$ cat config.mk
export PLATFORM = ihp-sg13g2
export DESIGN_NAME = dmem_port_arbiter_flat
export DESIGN_NICKNAME = d
export VERILOG_FILES = /design/src/rtl/dmem_port_arbiter_if.sv /design/src/rtl/dmem_port_arbiter.sv /design/src/flat_wrapper.sv
export SDC_FILE = /design/constraint.sdc
export NUM_CORES = 1
export LEC_CHECK = 0
export BUFFER_PORTS_ARGS = -buffer_cell sg13g2_buf_2
export CAP_MARGIN = 10
export CORE_ASPECT_RATIO = 0.5
export CORE_MARGIN = 30
export CORE_UTILIZATION = 25
export CTS_CLUSTER_DIAMETER = 100
export DETAILED_ROUTE_END_ITERATION = 10
export GPL_TIMING_DRIVEN = 1
export PLACE_DENSITY = 0.52
export SLEW_MARGIN = 40
export SYNTH_ARGS = -nofsm -noshare
export SYNTH_HDL_FRONTEND = slang
export SYNTH_SLANG_ARGS = --single-unit
$ cat constraint.sdc
create_clock -name clk -period 1.9 [get_ports clk]
set_input_delay 0.38 -clock clk [delete_from_list [all_inputs] [get_ports clk]]
set_output_delay 0.38 -clock clk [all_outputs]
set_load 0.005 [all_outputs]
$ cat src/rtl/dmem_port_arbiter_if.sv
// Bundle of signals between the two requesters, the data memory and the arbiter.
// The arbiter uses the slave view; requesters and memory use the master view.
interface dmem_port_arbiter_if #(
  parameter int ADDR_W = 32,
  parameter int DATA_W = 32
);
  logic              core_req;
  logic              core_we;
  logic [ADDR_W-1:0] core_addr;
  logic [DATA_W-1:0] core_wdata;
  logic [DATA_W-1:0] core_rdata;
  logic              core_ack;
  logic              core_stall;

  logic              dbg_req;
  logic              dbg_we;
  logic [ADDR_W-1:0] dbg_addr;
  logic [DATA_W-1:0] dbg_wdata;
  logic [DATA_W-1:0] dbg_rdata;
  logic              dbg_ack;

  logic              mem_en;
  logic              mem_we;
  logic [ADDR_W-1:0] mem_addr;
  logic [DATA_W-1:0] mem_wdata;
  logic [DATA_W-1:0] mem_rdata;

  logic              busy;

  modport slave (
    input  core_req, core_we, core_addr, core_wdata,
    output core_rdata, core_ack, core_stall,
    input  dbg_req, dbg_we, dbg_addr, dbg_wdata,
    output dbg_rdata, dbg_ack,
    output mem_en, mem_we, mem_addr, mem_wdata,
    input  mem_rdata,
    output busy
  );

  modport master (
    output core_req, core_we, core_addr, core_wdata,
    input  core_rdata, core_ack, core_stall,
    output dbg_req, dbg_we, dbg_addr, dbg_wdata,
    input  dbg_rdata, dbg_ack,
    input  mem_en, mem_we, mem_addr, mem_wdata,
    output mem_rdata,
    input  busy
  );
endinterface

$ cat src/rtl/dmem_port_arbiter.sv
// Round-robin arbiter sharing the single-port data memory between the core
// load/store path and the debug/loader port, with a fixed-latency access sequence.
module dmem_port_arbiter #(
  parameter int ADDR_W  = 32,
  parameter int DATA_W  = 32,
  parameter int MEM_LAT = 2
) (
  input logic                clk,
  input logic                reset,
  dmem_port_arbiter_if.slave bus
);

  localparam int CNT_W = $clog2(MEM_LAT + 1);

  typedef enum logic [1:0] {IDLE, ACCESS, WAIT, RESP} state_t;

  state_t            state;
  logic              ptr_dbg;   // 1: debug port wins the next tie
  logic              sel_dbg;   // latched winner of the current access
  logic              lat_we;
  logic [CNT_W-1:0]  cnt;

  logic              grant_dbg;
  logic              win_we;
  logic [ADDR_W-1:0] win_addr;
  logic [DATA_W-1:0] win_wdata;

  // A lone requester always wins; on a tie the pointer decides.
  assign grant_dbg = bus.dbg_req & (~bus.core_req | ptr_dbg);
  assign win_we    = grant_dbg ? bus.dbg_we    : bus.core_we;
  assign win_addr  = grant_dbg ? bus.dbg_addr  : bus.core_addr;
  assign win_wdata = grant_dbg ? bus.dbg_wdata : bus.core_wdata;

  assign bus.core_stall = bus.core_req & ~bus.core_ack;

  // NOTE: every register here uses <= so all of them see pre-edge values,
  // independent of statement order inside the block.
  always_ff @(posedge clk) begin
    if (reset) begin
      state          <= IDLE;
      ptr_dbg        <= 1'b0;
      sel_dbg        <= 1'b0;
      lat_we         <= 1'b0;
      cnt            <= '0;
      bus.core_rdata <= '0;
      bus.core_ack   <= 1'b0;
      bus.dbg_rdata  <= '0;
      bus.dbg_ack    <= 1'b0;
      bus.mem_en     <= 1'b0;
      bus.mem_we     <= 1'b0;
      bus.mem_addr   <= '0;
      bus.mem_wdata  <= '0;
      bus.busy       <= 1'b0;
    end else begin
      unique case (state)
        IDLE: begin
          if (bus.core_req || bus.dbg_req) begin
            sel_dbg       <= grant_dbg;
            lat_we        <= win_we;
            bus.mem_en    <= 1'b1;
            bus.mem_we    <= win_we;
            bus.mem_addr  <= win_addr;   // mem_addr/mem_wdata double as the request latch
            bus.mem_wdata <= win_wdata;
            bus.busy      <= 1'b1;
            if (bus.core_req && bus.dbg_req) ptr_dbg <= ~grant_dbg;
            state         <= ACCESS;
          end
        end
        ACCESS: begin
          bus.mem_en <= 1'b0;
          bus.mem_we <= 1'b0;
          cnt        <= CNT_W'(MEM_LAT);
          state      <= WAIT;
        end
        WAIT: begin
          if (cnt == CNT_W'(1)) begin
            // mem_rdata is valid in this final wait cycle; writes keep old rdata.
            if (!lat_we) begin
              if (sel_dbg) bus.dbg_rdata  <= bus.mem_rdata;
              else         bus.core_rdata <= bus.mem_rdata;
            end
            if (sel_dbg) bus.dbg_ack  <= 1'b1;
            else         bus.core_ack <= 1'b1;
            state <= RESP;
          end else begin
            cnt <= cnt - CNT_W'(1);
          end
        end
        RESP: begin
          bus.core_ack <= 1'b0;
          bus.dbg_ack  <= 1'b0;
          bus.busy     <= 1'b0;
          state        <= IDLE;
        end
        default: state <= IDLE;
      endcase
    end
  end

endmodule

$ cat src/flat_wrapper.sv
// flat-port wrapper written by rule: the top's interface ports become plain ports
module dmem_port_arbiter_flat 
#(
  parameter int ADDR_W  = 32,
  parameter int DATA_W  = 32,
  parameter int MEM_LAT = 2
)
  (clk, reset, bus_core_req, bus_core_we, bus_core_addr, bus_core_wdata, bus_core_rdata, bus_core_ack, bus_core_stall, bus_dbg_req, bus_dbg_we, bus_dbg_addr, bus_dbg_wdata, bus_dbg_rdata, bus_dbg_ack, bus_mem_en, bus_mem_we, bus_mem_addr, bus_mem_wdata, bus_mem_rdata, bus_busy);
  dmem_port_arbiter_if #(.ADDR_W(ADDR_W), .DATA_W(DATA_W)) bus_i ();
  input logic clk;
  input logic reset;
  input wire logic [$bits(bus_i.core_req)-1:0] bus_core_req;
  input wire logic [$bits(bus_i.core_we)-1:0] bus_core_we;
  input wire logic [$bits(bus_i.core_addr)-1:0] bus_core_addr;
  input wire logic [$bits(bus_i.core_wdata)-1:0] bus_core_wdata;
  output wire logic [$bits(bus_i.core_rdata)-1:0] bus_core_rdata;
  output wire logic [$bits(bus_i.core_ack)-1:0] bus_core_ack;
  output wire logic [$bits(bus_i.core_stall)-1:0] bus_core_stall;
  input wire logic [$bits(bus_i.dbg_req)-1:0] bus_dbg_req;
  input wire logic [$bits(bus_i.dbg_we)-1:0] bus_dbg_we;
  input wire logic [$bits(bus_i.dbg_addr)-1:0] bus_dbg_addr;
  input wire logic [$bits(bus_i.dbg_wdata)-1:0] bus_dbg_wdata;
  output wire logic [$bits(bus_i.dbg_rdata)-1:0] bus_dbg_rdata;
  output wire logic [$bits(bus_i.dbg_ack)-1:0] bus_dbg_ack;
  output wire logic [$bits(bus_i.mem_en)-1:0] bus_mem_en;
  output wire logic [$bits(bus_i.mem_we)-1:0] bus_mem_we;
  output wire logic [$bits(bus_i.mem_addr)-1:0] bus_mem_addr;
  output wire logic [$bits(bus_i.mem_wdata)-1:0] bus_mem_wdata;
  input wire logic [$bits(bus_i.mem_rdata)-1:0] bus_mem_rdata;
  output wire logic [$bits(bus_i.busy)-1:0] bus_busy;
  assign bus_i.core_req = bus_core_req;
  assign bus_i.core_we = bus_core_we;
  assign bus_i.core_addr = bus_core_addr;
  assign bus_i.core_wdata = bus_core_wdata;
  assign bus_core_rdata = bus_i.core_rdata;
  assign bus_core_ack = bus_i.core_ack;
  assign bus_core_stall = bus_i.core_stall;
  assign bus_i.dbg_req = bus_dbg_req;
  assign bus_i.dbg_we = bus_dbg_we;
  assign bus_i.dbg_addr = bus_dbg_addr;
  assign bus_i.dbg_wdata = bus_dbg_wdata;
  assign bus_dbg_rdata = bus_i.dbg_rdata;
  assign bus_dbg_ack = bus_i.dbg_ack;
  assign bus_mem_en = bus_i.mem_en;
  assign bus_mem_we = bus_i.mem_we;
  assign bus_mem_addr = bus_i.mem_addr;
  assign bus_mem_wdata = bus_i.mem_wdata;
  assign bus_i.mem_rdata = bus_mem_rdata;
  assign bus_busy = bus_i.busy;
  dmem_port_arbiter #(.ADDR_W(ADDR_W), .DATA_W(DATA_W), .MEM_LAT(MEM_LAT)) u_core (.clk(clk), .reset(reset), .bus(bus_i));
endmodule
== After elaboration in Yosys (flattened, before gate mapping) ==
Index checks and enable logic that the tools add are counted.
Widths: inputs -> output; s select.

* Bitwise logic cells: 8
* Muxes and demuxes: 19
* Reduce and logical (&&, ||, !) cells: 17
* $add $sub $neg: 1
* Equal/unequal tests: 9

{| class="wikitable"
|+ Operators with widths
! cell !! count
|-
| $mux 32 || 2
|-
| $pmux 1 s2 || 5
|-
| $reduce_and 2->1 || 5
|-
| $reduce_and 3->1 || 3
|-
| $pmux 2 s4 || 1
|-
| $reduce_and 4->1 || 2
|-
| $reduce_bool 2->1 || 4
|-
| $mux 1 || 7
|-
| $mux 2 || 3
|-
| $ne 2x1->1 const B || 3
|-
| $not 1->1 || 5
|-
| $eq 2x1->1 const B || 2
|-
| $eq 2x2->1 const B || 2
|-
| $ne 2x2->1 const B || 2
|-
| $pmux 2 s2 || 1
|-
| $and 1x1->1 || 2
|-
| $logic_not 2->1 || 1
|-
| $sub 2x1->2 const B || 1
|-
| $logic_and 1x1->1 || 1
|-
| $logic_or 1x1->1 || 1
|-
| $or 1x1->1 || 1
|}

* Bits in registers: 140
* Output and inout port bits: 134
* Logic and storage cells: 68
* Input port bits: 166

== Longest topological paths before layout ==
Gate-level depths: netlist of the first run.

* Word-level depth: 6
* Depth in mapped cells: 8
* Gate-level depth less buffers: 4

== Least setup slack after synthesis of the first run ==
No wires, ideal clock.

* Path type: in2reg
* From: in bus_core_req
* To: reg, netlist name u_core.bus.mem_addr[31]
* Data required time: 1.776 ns
* Setup time: 0.124 ns
* Path slack: 0.804 ns
* Stages: 7
* Data arrival time: 0.972 ns
* Buffers on the path: 3
* Cell sequence: nand2b_1 buf_2 buf_2 buf_1 a21o_1 o21ai_1 a21oi_1

* Cells in the longest elaborated chain, start to end: 4
* Elaborated cells between the ends (all ways): 6
* Those cells by class: mux: 1; bitwise: 3; reduce/logical: 2

{| class="wikitable"
|+ RTL lines
! item !! RTL line !! source
|-
| from (decl) || flat_wrapper.sv:12 || <nowiki>input wire logic [$bits(bus_i.core_req)-1:0] bus_core_req;</nowiki>
|-
| $not 1->1 || dmem_port_arbiter.sv:29 || <nowiki>assign grant_dbg = bus.dbg_req & (~bus.core_req | ptr_dbg);</nowiki>
|-
| $or 1x1->1 || dmem_port_arbiter.sv:29 ||
|-
| $and 1x1->1 || dmem_port_arbiter.sv:29 ||
|-
| $mux 32 || dmem_port_arbiter.sv:31 || <nowiki>assign win_addr = grant_dbg ? bus.dbg_addr : bus.core_addr;</nowiki>
|}

Parallel ways exist; a longest one is shown, timed or not.
A chain may end at the register's enable or synchronous reset.

== Worst setup path after layout of the first run ==
* From: reg u_core.cnt[0]
* To: reg, netlist name u_core.bus.core_rdata[5]

* Cells in the longest elaborated chain, start to end: 2

{| class="wikitable"
|+ RTL lines
! item !! RTL line !! source
|-
| from (decl) || dmem_port_arbiter.sv:21 || <nowiki>logic [CNT_W-1:0] cnt;</nowiki>
|-
| from (signal assigned) || dmem_port_arbiter.sv:72 || <nowiki>cnt <= CNT_W'(MEM_LAT);</nowiki>
|-
| from (signal assigned) || dmem_port_arbiter.sv:86 || <nowiki>cnt <= cnt - CNT_W'(1);</nowiki>
|-
| $eq 2x1->1 || dmem_port_arbiter.sv:76 || <nowiki>if (cnt == CNT_W'(1)) begin</nowiki>
|-
| $reduce_and 4->1 (no source line) || - ||
|}

No other way between the ends.

==> results by group, run 1 <==
Detailed routing
  • # DRC: 0
  • TritonRoute pass-1 iters: 5
  • Via-to-Cell Ratio: 5.22
  • Iter 0 DRT Violations: 396
  • Wire per inst: 31.0 um
  • Post-DRT Antenna Nets: 0
  • Drt total wl: 38700 um
  • Vias: 6498

Place
  • Placed Cells: 1185
  • IO buf count: 299
  • Dpl ws: 0.393 ns
  • Final HPWL DP: 32500 um
  • Gpl congestion: 0.454

Yosys
  • Post-synth top flop: dfrbpq_1
  • Area contributors post-synth: dfrbpq_1 (53%), o21ai_1 (9.4%), a21oi_2 (6.8%), a21o_1 (6.3%), a21oi_1 (5.2%)
  • Yosys cell types: 26
  • Yosys top cell area share: 53.4%
  • Sequential fraction of the synthesis area: 53.4%
  • Post-synth top area cell: dfrbpq_1
  • Simple-gate share of the synthesized area: 11.8%
  • Synth cell count leaders: dfrbpq_1 (140), o21ai_1 (133), a21oi_1 (74)
  • Post-synthesis compound-gate area fraction: 28.1%
  • XOR/XNOR share of the synthesized area: 0.113%
  • Avg Cell Area, Syn: 17.9 um2
  • Largest family of logic cells by synthesized area: compound AO/OA/AOI/OAI gates
  • Synth Register Bits: 140
  • Synth warnings: 1
  • Most common cell in the netlist: dfrbpq_1
  • Post-Synthesis Cell Area: 12800 um2
  • Gate count of the mapped netlist: 718
  • Mux share of post-synthesis cell area: 0%

Flow run
  • Max Cap Viol: 0

Timing
  • Final Cycle Share: 74.9%
  • Final Hold Fails: 0
  • Final worst slack: 0.477 ns
  • Rel. slew slack: 81.0%
  • Setup Skew: 0.00334 ns
  • Fmax: 0.703 GHz
  • Max-fanout violation count: 1
  • Count of final max-slew check failures: 0
  • Worst-Margin Slew: 0.477 ns
  • Setup TNS: 0 ns
  • Final Setup Violations: 0
  • Final Critical Period: 1.42 ns
  • RSZ-0062 raised after global routing: false

Worst setup path
  • CP Max Fanout: 8
  • Worst Setup End Kind: flip-flop
  • Cells on worst reg2reg path: 5
  • Startpoint types: flip-flop
  • Worst EP arrival: 1.58 ns
  • Worst EP required: 2.06 ns
  • Critical path class: reg -> reg

Floorplan
  • Initial core utilization: 25.3%
  • Rows: 42
  • Placeable Area: 50800 um2
  • Well Taps: 0
  • Die W: 381 um
  • Ports: 300
  • Die Y: 220 um
  • Die Footprint: 83800 um2

CTS
  • Setup bufs post-CTS: 0
  • Inserted Clock Buffers: 49
  • Clock Sinks: 140
  • Clock-pin slew on the worst setup and hold paths: 0.02 ns
  • Clock tree root driver cell: buf_16
  • # hold bufs at CTS: 0
  • Clk Latency, worst-skew pair: 0.29 ns
  • Post_cts resized: 0
  • CTS tree: done
  • Max clock buf depth: 3
  • H-tree levels: 5

Finish
  • Final Non-Filler Cells: 1246
  • Layout fillers: 3291
  • Share of cells above drive strength 1: 38.8%
  • Antenna Cells: 0
  • Area growth, synth to finish: 46.3%
  • # nets final: 1402

GRT
  • Total gr overflow: 0
  • Largest net degree at the start of global routing: 17
  • First-pass GRT wire length: 54700 um
  • Initial antenna violation count: 0
  • Vias in the first global route: 6777
  • Total GRT Usage: 5.93%

Hold path
  • Hold/Removal Path Class: in -> reg
  • Cell depth of the worst hold path: 3

Pwr
  • Leakage: 2120 nW
  • Peak VDD IR: 12.2 mV
  • Pwr/cell area: 543 nW/um2
  • Tot Pwr: 10.2 mW

Run status
  • Failing checks: max-fanout violations
  • Outcome: finished, violations left
## through the flow
| stage | instance area [um2] | hold slack (ns) | utilization, % |
|---|---|---|---|
| 5_1_grt | 18800 | 0.229 | 37.0 |
| 6_report | 18800 | 0.272 | 37.0 |
| 3_5_place_dp | 16500 | 0.297 | 32.5 |
| 3_3_place_gp | 16500 | 0.293 | 32.5 |
| 4_1_cts | 18800 | 0.223 | 37.0 |
| 2_1_floorplan | 13900 | 0.285 | - |
## layout by cell type, fill, tap and decap left out, types with 4 or more instances in the layout
| cell type | instances |
|---|---|
| a21o_1 | 64 |
| a21oi_1 | 74 |
| a21oi_2 | 60 |
| buf_1 | 88 |
| buf_16 | 49 |
| buf_2 | 308 |
| dfrbpq_1 | 140 |
| inv_1 | 19 |
| nand2_1 | 73 |
| nand2_2 | 60 |
| nand3_1 | 4 |
| nor2_1 | 8 |
| nor2b_1 | 5 |
| o21ai_1 | 133 |
| tiehi | 140 |
## worst max-delay path: stages, from the launching register on
cell      delay, ns
dfrbpq_1       0.23
nor2b_1        0.23
nand4_1        0.47
buf_2          0.24
nand2_1        0.07
a21oi_2        0.06
## metal layers
metal   up-vias  wire length [um]  GRT usage [%]
Metal1     3508                 -              -
Metal2     2905             27700           19.2
Metal3       85             10100           5.96
Metal4        0               874              0
Metal5        -                 0              0
## flip-flops by register name, indices dropped and copies added, names as in the netlist
signal	count
u_core.bus.busy	1
u_core.bus.core_ack	1
u_core.bus.core_rdata	32
u_core.bus.dbg_ack	1
u_core.bus.dbg_rdata	32
u_core.bus.mem_addr	32
u_core.bus.mem_en	1
u_core.bus.mem_wdata	32
u_core.bus.mem_we	1
u_core.cnt	2
u_core.lat_we	1
u_core.ptr_dbg	1
u_core.sel_dbg	1
u_core.state	2
## final timing paths
kind	start	to	slack (ns)
worst min register to register	u_core.bus.dbg_rdata[14]	u_core.bus.dbg_rdata[14]	0.30
worst max register to register	u_core.cnt[0]	u_core.bus.core_rdata[5]	0.48
worst min-delay path	bus_mem_rdata[28]	u_core.bus.core_rdata[28]	0.27
worst max-delay path	u_core.cnt[0]	u_core.bus.core_rdata[5]	0.48
## power by group
part	total (mW)	switching, mW	internal, mW
Clock	5.06	1.31	3.75
Sequential	4.33	0.0742	4.26
Combinational	0.812	0.468	0.343
Total	10.2	1.85	8.35
## layout make-up
class,count,area (um2),share of cell area (%)
Clock inverter,12,65.3,0.348
Multi-Input combinational cell,500,5130,27.3
Timing Repair Buffer,398,3460,18.4
Clock buffer,49,2220,11.8
Inverter,7,38.1,0.203
Tie cell,140,1020,5.41
Sequential cell,140,6860,36.5
## cells by family (layout without fill, tap and decap cells)
logic type                Yosys count  in the layout
AOI/OAI and AO/OA                 334            334
other                               1            140
and+or+nand+nor                   165            165
buffers and inverters              77            466
xor gates and xnor gates            1              1
DFF                               140            140
Note: power is estimated with default switching activity, not from simulation.
==> run 2: changes to the inputs <==
==> constraint.sdc (replaced) <==
create_clock -name clk -period 1.5 [get_ports clk]
set_input_delay 0.3 -clock clk [delete_from_list [all_inputs] [get_ports clk]]
set_output_delay 0.3 -clock clk [all_outputs]
set_load 0.005 [all_outputs]
==> run 2 against run 1 <==
The run still ends with max-fanout violations unresolved; global-route usage about the same; hold slack got worse by 0.081 ns; critical path depth increased by 1; sequential power increased by 27%; first-iteration DRC count increased by 2.0%; fmax increased by 9.8%; critical path type unchanged; critical endpoint is now u_core.bus.dbg_rdata[10]; largest cell class unchanged.
==> results by group, run 2 (same netlist as run 1, synthesis figures left out) <==
Finish
  • Most frequent cells in the layout: buf_2 (326), dfrbpq_1 (140), tiehi (140)
  • Antenna Cells: 0 (unchanged)
  • # nets final: 1413 (+0.78%)
  • Area growth, synth to finish: 47.6%
  • Share of cells above drive strength 1: 40.0% (+1.3 points)
  • Most common cell after layout, fill and taps aside: buf_2
  • Final Instance Area: 19000 um2 (+0.87%)

Timing
  • Rel. slew slack: 88.9% (+8.0 points)
  • Final Cycle Share: 86.4% (+11 points)
  • Worst-Margin Slew: 0.277 ns (-0.200 ns)
  • Fmax: 0.772 GHz (+9.8%)
  • Count of final max-slew check failures: 0 (unchanged)
  • Final Hold Fails: 0 (unchanged)
  • Final Critical Period: 1.30 ns (-0.128 ns)
  • Final hold slack: 0.191 ns (-0.0814 ns)
  • Setup Skew: 0.00378 ns (+0.000435 ns)
  • Setup TNS: 0 ns (unchanged)
  • Max-fanout violation count: 1 (unchanged)
  • Final Setup Violations: 0 (unchanged)
  • RSZ-0062 raised after global routing: false

Worst setup path
  • Critical path class: reg -> reg
  • Worst reg-to-reg setup slack: 0.20 ns (-0.27 ns)
  • Worst Setup End Kind: flip-flop
  • Worst EP required: 1.66 ns (-0.40 ns)
  • Worst EP arrival: 1.46 ns (-0.12 ns)
  • CP Max Fanout: 8 (unchanged)
  • Startpoint types: flip-flop

GRT
  • Vias in the first global route: 6773 (-0.059%)
  • Largest net degree at the start of global routing: 17 (unchanged)
  • First-pass GRT wire length: 54700 um (about the same)
  • Initial antenna violation count: 0 (unchanged)
  • Total gr overflow: 0 (unchanged)
  • Total GRT Usage: 5.93% (about the same)

CTS
  • Clock Sinks: 140 (unchanged)
  • CTS tree: done
  • Clk Latency, worst-skew pair: 0.29 ns (about the same)
  • # hold bufs at CTS: 0 (unchanged)
  • Inserted Clock Buffers: 49 (unchanged)
  • Setup bufs post-CTS: 0 (unchanged)
  • H-tree levels: 5 (unchanged)
  • Clock tree root driver cell: buf_16
  • Max clock buf depth: 3 (unchanged)
  • Clock-pin slew on the worst setup and hold paths: 0.02 ns (about the same)
  • Post_cts resized: 0 (unchanged)

Detailed routing
  • Post-DRT Antenna Nets: 0 (unchanged)
  • Wire per inst: 31.0 um (-0.27%)
  • Drt total wl: 38900 um (+0.61%)
  • Iter 0 DRT Violations: 404 (+2.0%)
  • # DRC: 0 (unchanged)
  • Vias: 6686 (+2.9%)
  • TritonRoute pass-1 iters: 4 (-1)
  • Via-to-Cell Ratio: 5.32 (+2.0%)

Floorplan
  • Die Y: 220 um (unchanged)
  • Well Taps: 0 (unchanged)
  • Die W: 381 um (unchanged)
  • Rows: 42 (unchanged)
  • Die Footprint: 83800 um2 (unchanged)
  • Placeable Area: 50800 um2 (unchanged)
  • Ports: 300 (unchanged)
  • Initial core utilization: 25.3% (unchanged)

Run status
  • Outcome: finished, violations left
  • Failing checks: max-fanout violations

Place
  • Placed Area: 16700 um2 (+0.99%)
  • IO buf count: 299 (unchanged)
  • Final HPWL DP: 32800 um (+0.66%)
  • Gpl congestion: 0.455 (+0.11%)

Hold path
  • Hold/Removal Path Class: in -> reg

Pwr
  • Peak VDD IR: 13.8 mV (+13%)
  • Pwr/cell area: 684 nW/um2 (+26%)
  • Leakage: 2110 nW (-0.39%)

Flow run
  • Max Cap Viol: 0 (unchanged)
-- run 2: changes by cell type in the layout (fill, tap and decap cells not counted) --
cell / change
buf_1: -9
buf_4: -2
buf_8: +4
buf_2: +18
-- run 2: where the power goes --
| group | total [mW] | internal, mW | switching [mW] |
|---|---|---|---|
| Clock | 6.41 | 4.75 | 1.66 |
| Combinational | 1.07 | 0.462 | 0.609 |
| Sequential | 5.49 | 5.39 | 0.0997 |
-- run 2: area by class of cell --
cell class | instances | area (um2)
Clock buffer | 49 | 2220
Clock inverter | 12 | 65.3
Fill cell | 3290 | 31900
Inverter | 7 | 38.1
Multi-Input combinational cell | 500 | 5130
Sequential cell | 140 | 6860
Tie cell | 140 | 1020
Timing Repair Buffer | 409 | 3630
-- run 2: through the flow --
step	setup WS [ns]	std cells	utilization [%]	total power [mW]
2_1_floorplan	0.447	857	-	6.05
3_3_place_gp	0.192	1195	32.8	6.58
3_5_place_dp	0.160	1196	32.8	6.59
4_1_cts	0.200	1257	37.3	13.1
5_1_grt	0.0534	1257	37.3	13.4
6_report	0.204	1257	37.3	13.0
-- run 2: final timing paths --
kind	start	depth (start not counted)	endpoint
setup / recovery	u_core.state[0]	6	u_core.bus.dbg_rdata[10]
hold reg to reg	u_core.bus.core_rdata[31]	2	u_core.bus.core_rdata[31]
hold / removal	bus_mem_rdata[31]	3	u_core.bus.core_rdata[31]
setup reg to reg	u_core.state[0]	6	u_core.bus.dbg_rdata[10]
-- run 2: per-layer routing --
layer / track usage (%) / routed length [um]
Metal3: 5.85 / 10100
Metal4: 0.0965 / 761
Metal2: 19.3 / 28000
Metal5: 0 / 0
-- run 2: worst max-delay path, stage by stage (launching register included) --
cell	delay, ns
dfrbpq_1	0.23
nand2b_2	0.17
nor4_2	0.14
buf_1	0.24
buf_2	0.24
nand2_2	0.09
a21oi_2	0.07
